<file path="src/rtl/seq_det_ctrl.sv">
// seq_det_ctrl: window-scheduled, software-configured serial pattern detector.
// Holds the pattern configuration, runs detection over a bounded (or unbounded) window of
// valid samples, counts matches and pulses done when the window completes.
// Optional feature macro SEQ_DET_MASK_EN adds a per-bit compare mask (i_cfg_mask).
module seq_det_ctrl #(
    parameter int unsigned          PAT_W   = 8,
    parameter int unsigned          CNT_W   = 16,
    parameter logic [PAT_W-1:0]     DEF_PAT = PAT_W'(8'b0000_1011),
    parameter int unsigned          DEF_LEN = 4,
    localparam int unsigned         LEN_W   = $clog2(PAT_W + 1)
) (
    input  logic             i_clk,
    input  logic             i_rst_n,
    input  logic             i_cfg_we,
    input  logic [PAT_W-1:0] i_cfg_pattern,
    input  logic [LEN_W-1:0] i_cfg_len,
    input  logic             i_cfg_overlap,
    input  logic [CNT_W-1:0] i_cfg_window,
`ifdef SEQ_DET_MASK_EN
    input  logic [PAT_W-1:0] i_cfg_mask,
`endif
    input  logic             i_start,
    input  logic             i_abort,
    input  logic             i_din_valid,
    input  logic             i_din,
    output logic             o_det,
    output logic             o_busy,
    output logic             o_done,
    output logic [CNT_W-1:0] o_match_count,
    output logic             o_count_sat
);

    typedef enum logic [1:0] {StIdle, StRun, StDone} state_e;

    // Configuration registers
    logic [PAT_W-1:0] r_pattern;
    logic [LEN_W-1:0] r_len;
    logic             r_overlap;
    logic [CNT_W-1:0] r_window;
`ifdef SEQ_DET_MASK_EN
    logic [PAT_W-1:0] r_mask;
`endif

    // Run state
    state_e           r_state;
    logic [PAT_W-1:0] r_hist;
    logic [LEN_W-1:0] r_fill;
    logic [CNT_W-1:0] r_smp;
    logic [CNT_W-1:0] r_match_count;
    logic             r_count_sat;
    logic             r_det;
    logic             r_busy;
    logic             r_done;

    logic [PAT_W-1:0] w_hist_next;
    logic [LEN_W-1:0] w_fill_inc;
    logic [PAT_W-1:0] w_len_mask;
    logic [PAT_W-1:0] w_cmp_mask;
    logic             w_hit;
    logic [CNT_W-1:0] w_smp_next;
    logic             w_win_end;
    logic [LEN_W-1:0] w_len_clamped;

    // Out-of-range lengths fall back to the full history width
    always_comb begin
        if (i_cfg_len == '0 || i_cfg_len > LEN_W'(PAT_W)) begin
            w_len_clamped = LEN_W'(PAT_W);
        end else begin
            w_len_clamped = i_cfg_len;
        end
    end

    // Candidate next history/fill and the match decision on that next history
    always_comb begin
        w_hist_next = {r_hist[PAT_W-2:0], i_din};
        w_fill_inc  = (r_fill == LEN_W'(PAT_W)) ? r_fill : r_fill + LEN_W'(1);
        w_len_mask  = '0;
        for (int i = 0; i < int'(PAT_W); i++) begin
            w_len_mask[i] = (i < int'(r_len));
        end
`ifdef SEQ_DET_MASK_EN
        w_cmp_mask  = w_len_mask & r_mask;
`else
        w_cmp_mask  = w_len_mask;
`endif
        w_hit       = (((w_hist_next ^ r_pattern) & w_cmp_mask) == '0) && (w_fill_inc >= r_len);
        w_smp_next  = r_smp + CNT_W'(1);
        w_win_end   = (r_window != '0) && (w_smp_next == r_window);
    end

    // Configuration latch; writes are dropped while a run is active
    always_ff @(posedge i_clk or negedge i_rst_n) begin
        if (!i_rst_n) begin
            r_pattern <= DEF_PAT;
            r_len     <= LEN_W'(DEF_LEN);
            r_overlap <= 1'b1;
            r_window  <= '0;
`ifdef SEQ_DET_MASK_EN
            r_mask    <= '1;
`endif
        end else if (i_cfg_we && !r_busy) begin
            r_pattern <= i_cfg_pattern;
            r_len     <= w_len_clamped;
            r_overlap <= i_cfg_overlap;
            r_window  <= i_cfg_window;
`ifdef SEQ_DET_MASK_EN
            r_mask    <= i_cfg_mask;
`endif
        end
    end

    // Run controller FSM with registered det/busy/done and the sampling datapath
    always_ff @(posedge i_clk or negedge i_rst_n) begin
        if (!i_rst_n) begin
            r_state       <= StIdle;
            r_hist        <= '0;
            r_fill        <= '0;
            r_smp         <= '0;
            r_match_count <= '0;
            r_count_sat   <= 1'b0;
            r_det         <= 1'b0;
            r_busy        <= 1'b0;
            r_done        <= 1'b0;
        end else begin
            r_det  <= 1'b0;
            r_done <= 1'b0;
            case (r_state)
                StIdle: begin
                    if (i_start) begin
                        r_state       <= StRun;
                        r_busy        <= 1'b1;
                        r_hist        <= '0;
                        r_fill        <= '0;
                        r_smp         <= '0;
                        r_match_count <= '0;
                        r_count_sat   <= 1'b0;
                    end
                end
                StRun: begin
                    // Abort wins over everything, including a sample in the same cycle
                    if (i_abort) begin
                        r_state <= StIdle;
                        r_busy  <= 1'b0;
                    end else if (i_din_valid) begin
                        r_hist <= w_hist_next;
                        r_smp  <= w_smp_next;
                        // Non-overlap: a match consumes its bits, so restart the fill
                        r_fill <= (w_hit && !r_overlap) ? '0 : w_fill_inc;
                        if (w_hit) begin
                            r_det <= 1'b1;
                            if (&r_match_count) begin
                                r_count_sat <= 1'b1;
                            end else begin
                                r_match_count <= r_match_count + CNT_W'(1);
                            end
                        end
                        if (w_win_end) begin
                            r_state <= StDone;
                            r_busy  <= 1'b0;
                            r_done  <= 1'b1;
                        end
                    end
                end
                StDone: begin
                    r_state <= StIdle;
                end
                default: begin
                    r_state <= StIdle;
                    r_busy  <= 1'b0;
                end
            endcase
        end
    end

    assign o_det         = r_det;
    assign o_busy        = r_busy;
    assign o_done        = r_done;
    assign o_match_count = r_match_count;
    assign o_count_sat   = r_count_sat;

endmodule

</file>
<file path="config.mk">
export PLATFORM = asap7
export DESIGN_NAME = seq_det_ctrl
export DESIGN_NICKNAME = d
export VERILOG_FILES = /design/src/rtl/seq_det_ctrl.sv
export SDC_FILE = /design/constraint.sdc
export NUM_CORES = 1
export LEC_CHECK = 0
export BUFFER_PORTS_ARGS = -buffer_cell BUFx2_ASAP7_75t_R
export CORE_ASPECT_RATIO = 1.2
export CORE_MARGIN = 1.5
export CORE_UTILIZATION = 51
export CORNER = TC
export DETAILED_ROUTE_END_ITERATION = 12
export PLACE_DENSITY = 0.74
export SETUP_SLACK_MARGIN = 5.0
export SLEW_MARGIN = 40
export SYNTH_ARGS = -nofsm -noshare
export SYNTH_HDL_FRONTEND = slang
export SYNTH_SLANG_ARGS = --single-unit
</file>
<file path="constraint.sdc">
# times in ps, capacitances in fF
create_clock -name i_clk -period 390 [get_ports i_clk]
set_input_delay 19.5 -clock i_clk [delete_from_list [all_inputs] [get_ports i_clk]]
set_output_delay 19.5 -clock i_clk [all_outputs]
set_load 10 [all_outputs]
</file>
==> results of run 1 <==
-- cell usage in the layout, fill, tap and decap left out, drive strengths merged --
master,n
AOI211,1
XNOR2,24
AOI221,1
AND4,6
OA21,18
OR3,26
AO222,1
AO32,10
AOI21,7
AND2,8
OR2,9
OR4,8
BUF,155
OR5,2
NAND3,1
AND3,31
OA31,1
NOR3,1
TIEHI,78
AO221,2
DFFASRHQN,78
OAI21,29
AND5,7
AO22,10
NOR2,30
OA211,3
OA22,4
INV,54
XOR2,7
NAND2,19
OAI22,10
AO21,48
-- worst min-delay path: cells and delay by family --
| kind | cells | cell delay, ps |
|---|---|---|
| buffers and inverters | 3 | 49 |
| AOI/OAI and AO/OA | 1 | 19 |
-- metal layers --
| layer | vias to the layer above | track usage (%) |
|---|---|---|
| M2 | 2884 | 18.53 |
| M1 | 2011 | - |
| M6 | 0 | 0 |
| M4 | 25 | 2.268 |
| M5 | 0 | 2.072 |
| M3 | 331 | 16.83 |
| M7 | - | 0 |
-- what timing repair did --
item                      CTS  global route
gates resized for setup     0             0
hold buffers               65             0
hold endpoints to repair   73             0
-- worst min-delay path by stage --
stage,slack (ps),cells after the start,startpoint,end
after detailed placement,44,2,i_cfg_pattern[6],r_pattern[6]
final,7,4,i_cfg_window[1],r_window[1]
after CTS,5,4,i_cfg_pattern[4],r_pattern[4]
after global routing,3,4,i_cfg_pattern[5],r_pattern[5]
after global placement,44,2,i_cfg_pattern[6],r_pattern[6]
after floorplan,-7,0,i_rst_n,r_len[2]
-- flip-flops by register name (all words and copies together) (netlist names) --
| signal | count |
|---|---|
| o_match_count | 16 |
| r_smp | 16 |
| r_window | 16 |
| r_pattern | 8 |
| r_hist | 7 |
| r_fill | 4 |
| r_len | 4 |
| r_state | 2 |
| o_busy | 1 |
| o_count_sat | 1 |
| o_det | 1 |
| o_done | 1 |
| r_overlap | 1 |
-- stage by stage --
| step | hold slack (ps) | utilization (%) | cells | setup slack, ps |
|---|---|---|---|---|
| after floorplan | -7.168 | - | 562 | 38.87 |
| after CTS | 5.093 | 65.08 | 779 | 35.97 |
| final | 7.211 | 65.42 | 781 | 32.45 |
| after detailed placement | 44.22 | 59.89 | 698 | 36.12 |
| after global placement | 44.05 | 59.88 | 698 | 41.00 |
| after global routing | 3.277 | 65.42 | 781 | 25.60 |
-- cell type report --
type	count	share of cell area, %
clock buffer	15	2.323
timing repair buffer	140	12.73
inverter	53	2.696
clock inverter	1	0.1017
multi-input combinational	324	40.67
tie	78	3.967
sequential	78	34.38
tap	92	3.120
-- power by group --
part	leakage, nW	internal [mW]	total (mW)	switching, mW
logic	45.6	0.163	0.297	0.134
clock network	2.68	0.0959	0.176	0.0806
registers	12.0	0.227	0.278	0.0509
total	60.3	0.486	0.751	0.265
-- kinds of logic (layout without fill, tap and decap cells) --
family	after synthesis	after routing	synth area share (%)
AO/OA/AOI/OAI	145	145	23.38
other	1	78	0.06320
buffers and inverters	82	209	6.678
AND/OR/NAND/NOR	148	148	19.95
flip-flops	78	78	42.72
XOR/XNOR	31	31	7.205
==> impl_metrics.toml, run 1 <==
[run_status]
status = "complete, no violations"

[critical_path]
startpoint = "r_smp[6]"
critPathBufInv = 0
crit_arrival_ps = 403
criticalPathCategory = "flip-flop to flip-flop"
path_delay_family = "simple AND/OR/NAND/NOR gates"
crit_path_top_delay_cell = "DFFASRHQNx1"
cp.depth = 6
rr_startpoint = "r_smp[6]"
crit_end = "o_done"
r2r_cells = 6
worstPathCellList = "OR3x1 -> OR4x2 -> NOR2x2 -> XNOR2x1 -> AND5x2 -> AND5x1"
cp_slowest_stage_delay_ps = 77
crit_required_ps = 435
start_kind = "flip-flop"
critical_path.max_fanout = 9
end_kind = "flip-flop"
rrSetupSlack_ps = 32
worstReg2RegEnd = "o_done"

[global_routing]
grt_max_degree = 41
overflow = 0
grt_pass1_vias = 4822
grt_pass1_wl_mm = 2.291
grtUsageTotal_pct = 8.170

[finish]
multi_input_comb_area_um2 = 34.98
nFillCells = 651
final_area_um2 = 85.99
antenna_cells = 0
drive_gt1_share_pct = 33.96
seqCellArea_um2 = 29.57
area_growth_syn_to_layout_pct = 24.25
nNetsFinal = 720

[sta]
fin_crit_ps = 357.6
hold_viol_final = 0
finalSetupViolCount = 0
rsz0062_at_grt = "false"
fin_crit_sh_pct = 91.68
slew_headroom_pct = 49.82
timing.fmax_mhz = 2797
fin_setup_tns_ps = 0
drv_slew = 0
worst_pin_slew_ps = 160.6
skew_ps = 4.220

[drt]
vias = 5251
wirelength_mm = 1.419
dr.max_layer_used = "M5"
vias_per_cell = 6.723
drt-wirelength-per-cell_um = 1.817
ant_nets = 0
wl_m4_um = 146
drt_iter0_drc = 156
drc = 0
dr.pass1.iters = 3
wl_m3_um = 736
wl_m2_um = 507

[clock_tree]
tritoncts = "built"
h-tree-depth = 3
clk_latency_ps = 64
cts_buffers = 9
path_clk_slew_ps = 24
numClockSinks = 78
root_buffer = "BUFx4"
cts_max_path_buffers = 2
postCtsSetupBuffers = 0

[yosys]
syn-cell-area_um2 = 69.21
avgSynthCellArea_um2 = 0.1427
syn_inst = 485
synth_seq_cells = 78
seq_area_frac_synth_pct = 42.72
synth_top_area_share_pct = 42.72
synth.largest_area_cell = "DFFASRHQNx1"
synth_common_cells = "DFFASRHQNx1 (78), INVx1 (53), AO21x1 (48), AND3x1 (31)"
synth_warnings = 1
ys_top_cells_by_area = "DFFASRHQNx1 (43%), AO21x1 (6.1%), XNOR2x2 (5.3%)"
async_reset_ff_share_pct = 100.0
synth_most_common_cell = "DFFASRHQNx1"
synth_flop_cell = "DFFASRHQNx1"
synth_cell_types = 39

[die]
ioPinCount = 56
die_w_um = 13.63
die_h_um = 15.76
start_util_pct = 52.65
rows = 46
dieArea_um2 = 214.9
coreArea_um2 = 131.5

[placed_design]
portBuffers = 55
gp_congestion = 0.5314
dp_hpwl_mm = 1.012
placed_cell_area_um2 = 78.73

[flow_run]
maxCapViolCount = 0

[pwr]
power_mw = 0.7510
p_per_area_mw_per_mm2 = 8734
p_leak_nw = 60.29
ir_drop_v = 0.002904

[worst_hold_path]
worstHoldPathType = "primary input to flip-flop"
Note: power is estimated with default switching activity, not from simulation.
==> run 2, diff against run 1 <==
--- a/config.mk
+++ b/config.mk
@@ -6,12 +6,14 @@
 export NUM_CORES = 1
 export LEC_CHECK = 0
 export BUFFER_PORTS_ARGS = -buffer_cell BUFx2_ASAP7_75t_R
+export CELL_PAD_IN_SITES_DETAIL_PLACEMENT = 0
+export CELL_PAD_IN_SITES_GLOBAL_PLACEMENT = 1
 export CORE_ASPECT_RATIO = 1.2
 export CORE_MARGIN = 1.5
-export CORE_UTILIZATION = 51
+export CORE_UTILIZATION = 48
 export CORNER = TC
 export DETAILED_ROUTE_END_ITERATION = 12
-export PLACE_DENSITY = 0.74
+export PLACE_DENSITY = 0.84
 export SETUP_SLACK_MARGIN = 5.0
 export SLEW_MARGIN = 40
 export SYNTH_ARGS = -nofsm -noshare
==> run 2 against run 1 <==
First-iteration DRC count rose by 6.4%. Core utilization fell by 5.2 points. Power fell by 4.6%. Highest routed layer unchanged. Sequential share of layout area rose by 0.37 points.
==> impl_metrics.toml, run 2 (synthesis results as in run 1) <==
[critical_path]
crit_arrival_ps = 407
rr_startpoint = "r_fill[1]"
start_kind = "flip-flop"
critical_path.max_fanout = 28
criticalPathCategory = "flip-flop to flip-flop"
end_kind = "flip-flop"
crit_required_ps = 437
startpoint = "r_fill[1]"

[drt]
drt-wirelength-per-cell_um = 1.797
vias = 5207
vias_per_cell = 6.659
drc = 0
wirelength_mm = 1.405
drt_iter0_drc = 166
ant_nets = 0
dr.pass1.iters = 4

[pwr]
ir_drop_v = 0.003127
clkPwrFrac_pct = 20.1
p_per_area_mw_per_mm2 = 8420
p_seq_share_pct = 38.7
p_leak_nw = 58.66
p_sw_mw = 0.2691
switching_share_pct = 37.56
p_comb_share_pct = 41.2
p_int_mw = 0.4473

[sta]
rsz0062_at_grt = "false"
fin_setup_tns_ps = 0
slew_headroom_pct = 51.31
drv_slew = 0
worst_pin_slew_ps = 155.8
skew_ps = 5.037
fin_crit_ps = 359.7
hold_viol_final = 0
finalSetupViolCount = 0
timing.fmax_mhz = 2780
fin_crit_sh_pct = 92.24

[worst_hold_path]
hold_start = "i_cfg_window[6]"
worstHoldPathType = "primary input to flip-flop"

[clock_tree]
cts_buffers = 9
path_clk_slew_ps = 27
cts_max_path_buffers = 2
h-tree-depth = 3
tritoncts = "built"
numClockSinks = 78
clk_latency_ps = 65
root_buffer = "BUFx4"

[global_routing]
overflow = 0
grt_max_degree = 47
grtUsageTotal_pct = 7.623
grt_pass1_wl_mm = 2.287
grt_pass1_vias = 4797

[run_status]
status = "complete, no violations"

[placed_design]
portBuffers = 55
dp_hpwl_mm = 1.003
gp_congestion = 0.5579
placed_cells = 701

[die]
coreArea_um2 = 141.4
die_w_um = 13.96
dieArea_um2 = 225.5
rows = 48
die_h_um = 16.15
start_util_pct = 48.96
ioPinCount = 56

[flow_run]
maxCapViolCount = 0

[finish]
final_cell_mix = "BUFx2 (121), DFFASRHQNx1 (78), TIEHIx1 (78)"
antenna_cells = 0
area_growth_syn_to_layout_pct = 22.94
final_common_cell = "BUFx2"
final_cells = 782
nNetsFinal = 718
drive_gt1_share_pct = 33.67
==> run 2: metal layers <==
layer  vias to the layer above  wire length [um]  track usage, %
M1                        2006                 -               -
M2                        2909               534           17.57
M3                         270               706           15.33
M4                          22               139           2.387
M5                           0                25           1.789
M6                           0                 0               0
M7                           -                 0               0
==> run 2: critical path, stage by stage (launching register included) <==
cell and delay (ps):
DFFASRHQNx1 93, OR3x1 48, XNOR2x2 33, OA21x2 20, OA21x2 22, AND3x1 27, BUFx6f 30, AND5x1 46
AO21x1 17
==> run 2: layout make-up <==
| cell class | count | area (um2) |
|---|---|---|
| clock buffers | 10 | 1.123 |
| flip-flops and latches | 78 | 29.57 |
| repair buffers | 138 | 10.48 |
| clock inverters | 5 | 0.4082 |
| fillers | 758 | 56.28 |
| well taps | 96 | 2.799 |
| tie cells | 78 | 3.412 |
| inverters | 53 | 2.318 |
| multi-input cells | 324 | 34.98 |
==> run 2: stage by stage <==
| step | instance area (um2) | power [mW] | hold WS [ps] | util, % | setup WS, ps |
|---|---|---|---|---|---|
| 2_1_floorplan | 72.58 | 0.5259 | -7.168 | - | 38.87 |
| 3_3_place_gp | 78.75 | 0.5629 | 44.01 | 55.70 | 41.29 |
| 3_5_place_dp | 78.75 | 0.5658 | 44.23 | 55.70 | 36.19 |
| 4_1_cts | 85.09 | 0.7184 | 3.382 | 60.19 | 32.98 |
| 5_1_grt | 85.09 | 0.7450 | 1.746 | 60.19 | 21.76 |
| 6_report | 85.09 | 0.7165 | 4.410 | 60.19 | 30.27 |
==> run 2: power groups by stage <==
stage,Clock (mW),Combinational [mW],Sequential [mW]
after floorplan,0,0.256,0.270
after global placement,0,0.281,0.282
after detailed placement,0,0.283,0.282
after CTS,0.146,0.295,0.277
after global routing,0.154,0.310,0.281
final,0.144,0.295,0.277
==> run 2: worst paths after layout <==
kind	endpoint	slack (ps)	cells past startpoint
setup / recovery	o_match_count[7]	30	8
hold / removal	r_window[6]	4	4
setup reg to reg	o_match_count[7]	30	8
hold reg to reg	o_match_count[6]	61	1
max in group asynchronous	o_match_count[6]	290	5
min in group asynchronous	r_hist[1]	7	4
==> run 2: repair_timing <==
| action | in CTS | in global routing |
|---|---|---|
| hold endpoints to repair | 59 | 0 |
| hold buffers | 66 | 0 |
| resized for setup | 0 | 0 |
| setup buffers | 0 | 0 |
==> run 3, diff against run 2 <==
--- a/config.mk
+++ b/config.mk
@@ -13,7 +13,9 @@
 export CORE_UTILIZATION = 48
 export CORNER = TC
 export DETAILED_ROUTE_END_ITERATION = 12
+export MAX_ROUTING_LAYER = M5
 export PLACE_DENSITY = 0.84
+export RECOVER_POWER = 25
 export SETUP_SLACK_MARGIN = 5.0
 export SLEW_MARGIN = 40
 export SYNTH_ARGS = -nofsm -noshare
==> run 3 against run 2 <==
Flip-flop and latch count did not move. Critical path type unchanged. Worst setup slack got worse by 0.21 ps. First-iteration DRC count rose by 1.8%. Maximum frequency barely moved. Clock power rose by 4%. Combinational power barely moved. Worst hold slack got worse by 3.9 ps. Highest routed layer unchanged. Clock skew fell by 0.28 ps. Sequential power barely moved. Critical path depth did not move. Critical endpoint unchanged.
==> impl_metrics.toml, run 3 (synthesis results as in run 1) <==
[run_status]
status = "complete, no violations"

[finish]
drive_gt1_share_pct = 33.87
area_growth_syn_to_layout_pct = 23.11
multi_input_comb_area_um2 = 34.98
nFillCells = 754
final_cells = 784
final_cell_mix = "BUFx2 (123), DFFASRHQNx1 (78), TIEHIx1 (78)"
antenna_cells = 0
final_area_um2 = 85.21
seqCellArea_um2 = 29.57
final_common_cell = "BUFx2"
nNetsFinal = 719

[die]
ioPinCount = 56
start_util_pct = 48.96
dieArea_um2 = 225.5
die_h_um = 16.15
rows = 48
die_w_um = 13.96
coreArea_um2 = 141.4

[clock_tree]
cts_buffers = 9
cts_max_path_buffers = 2
clk_latency_ps = 66
tritoncts = "built"
ctsResizeCount = 0
postCtsSetupBuffers = 0
root_buffer = "BUFx4"
path_clk_slew_ps = 27
h-tree-depth = 3
numClockSinks = 78
cts_hold_buf = 67

[sta]
rsz0062_at_grt = "false"
worst_pin_slew_ps = 213.5
fin_crit_ps = 359.9
timing.fmax_mhz = 2778
fin_crit_sh_pct = 92.29
fin_ws_ps = 30.06
fin_setup_tns_ps = 0
slew_headroom_pct = 33.29
hold_viol_final = 0
skew_ps = 4.754
finalSetupViolCount = 0
drv_slew = 0

[global_routing]
grt_max_degree = 47
grt_pass1_wl_mm = 2.307
grt_pass1_vias = 4852
grtUsageTotal_pct = 9.990
overflow = 0

[placed_design]
placed_cell_area_um2 = 78.75
gp_congestion = 0.6313
placed_cells = 701
dp_hpwl_mm = 1.014
pre_cts_ws_ps = 35.70
portBuffers = 55

[drt]
wl_m3_um = 735
drt-wirelength-per-cell_um = 1.821
wl_m4_um = 111
vias_per_cell = 6.622
wirelength_mm = 1.428
dr.max_layer_used = "M5"
drt_iter0_drc = 169
wl_m2_um = 559
vias = 5192
ant_nets = 0
drc = 0
dr.pass1.iters = 4

[flow_run]
maxCapViolCount = 0

[critical_path]
start_kind = "flip-flop"
crit_arrival_ps = 408
end_kind = "flip-flop"
crit_required_ps = 438
critical_path.max_fanout = 28
criticalPathCategory = "flip-flop to flip-flop"

[worst_hold_path]
worstHoldPathType = "primary input to async pin"

[pwr]
p_per_area_mw_per_mm2 = 8494
p_leak_nw = 58.73
power_mw = 0.7238
ir_drop_v = 0.003468
==> run 3: changes by cell type in the layout (fill, tap and decap cells not counted), sizes merged <==
cell | previous run | this run
INV | 58 | 59
BUF | 148 | 149
==> run 3: cell type report <==
type | count | share of cell area [%]
multi-input combinational | 324 | 41.05
sequential | 78 | 34.70
timing repair buffer | 139 | 12.30
tie | 78 | 4.004
tap | 96 | 3.285
inverter | 53 | 2.721
clock buffer | 10 | 1.283
clock inverter | 6 | 0.6502
==> run 3: critical path: stages, from the launching register on <==
cell and delay [ps]:
DFFASRHQNx1 93, OR3x1 49, XNOR2x2 34, OA21x2 20, OA21x2 22, AND3x1 27
BUFx6f 31, AND5x1 46, AO21x1 17
==> run 3: path summary, 6_finish.rpt <==
| path | slack, ps | cells after the start | to | from |
|---|---|---|---|---|
| setup / recovery | 30 | 8 | o_match_count[7] | r_fill[1] |
| hold / removal | 0.5 | 4 | r_pattern[4] | i_rst_n |
| setup reg to reg | 30 | 8 | o_match_count[7] | r_fill[1] |
| hold reg to reg | 61 | 1 | r_hist[6] | r_hist[6] |
| max in group asynchronous | 252 | 5 | r_hist[5] | i_rst_n |
| min in group i_clk | 4 | 4 | r_window[1] | i_cfg_window[1] |
==> run 3: per-stage QoR <==
stage               utilization, %  hold WS, ps
global placement             55.70        44.01
CTS                          60.32        1.861
global route                 60.27        1.154
detailed placement           55.70        44.24
finish                       60.27       0.4931
floorplan                        -       -7.168
==> run 3: layer usage <==
metal,track usage [%],up-vias
M1,-,2009
M2,17.67,2917
M3,15.95,247
M4,1.986,19
M5,1.647,0
M6,-,0
M7,-,-
==> run 3: power by group <==
group          internal (mW)  switching [mW]  total [mW]
Combinational          0.162           0.133       0.296
Sequential             0.227          0.0509       0.277
Clock                 0.0584          0.0921       0.150
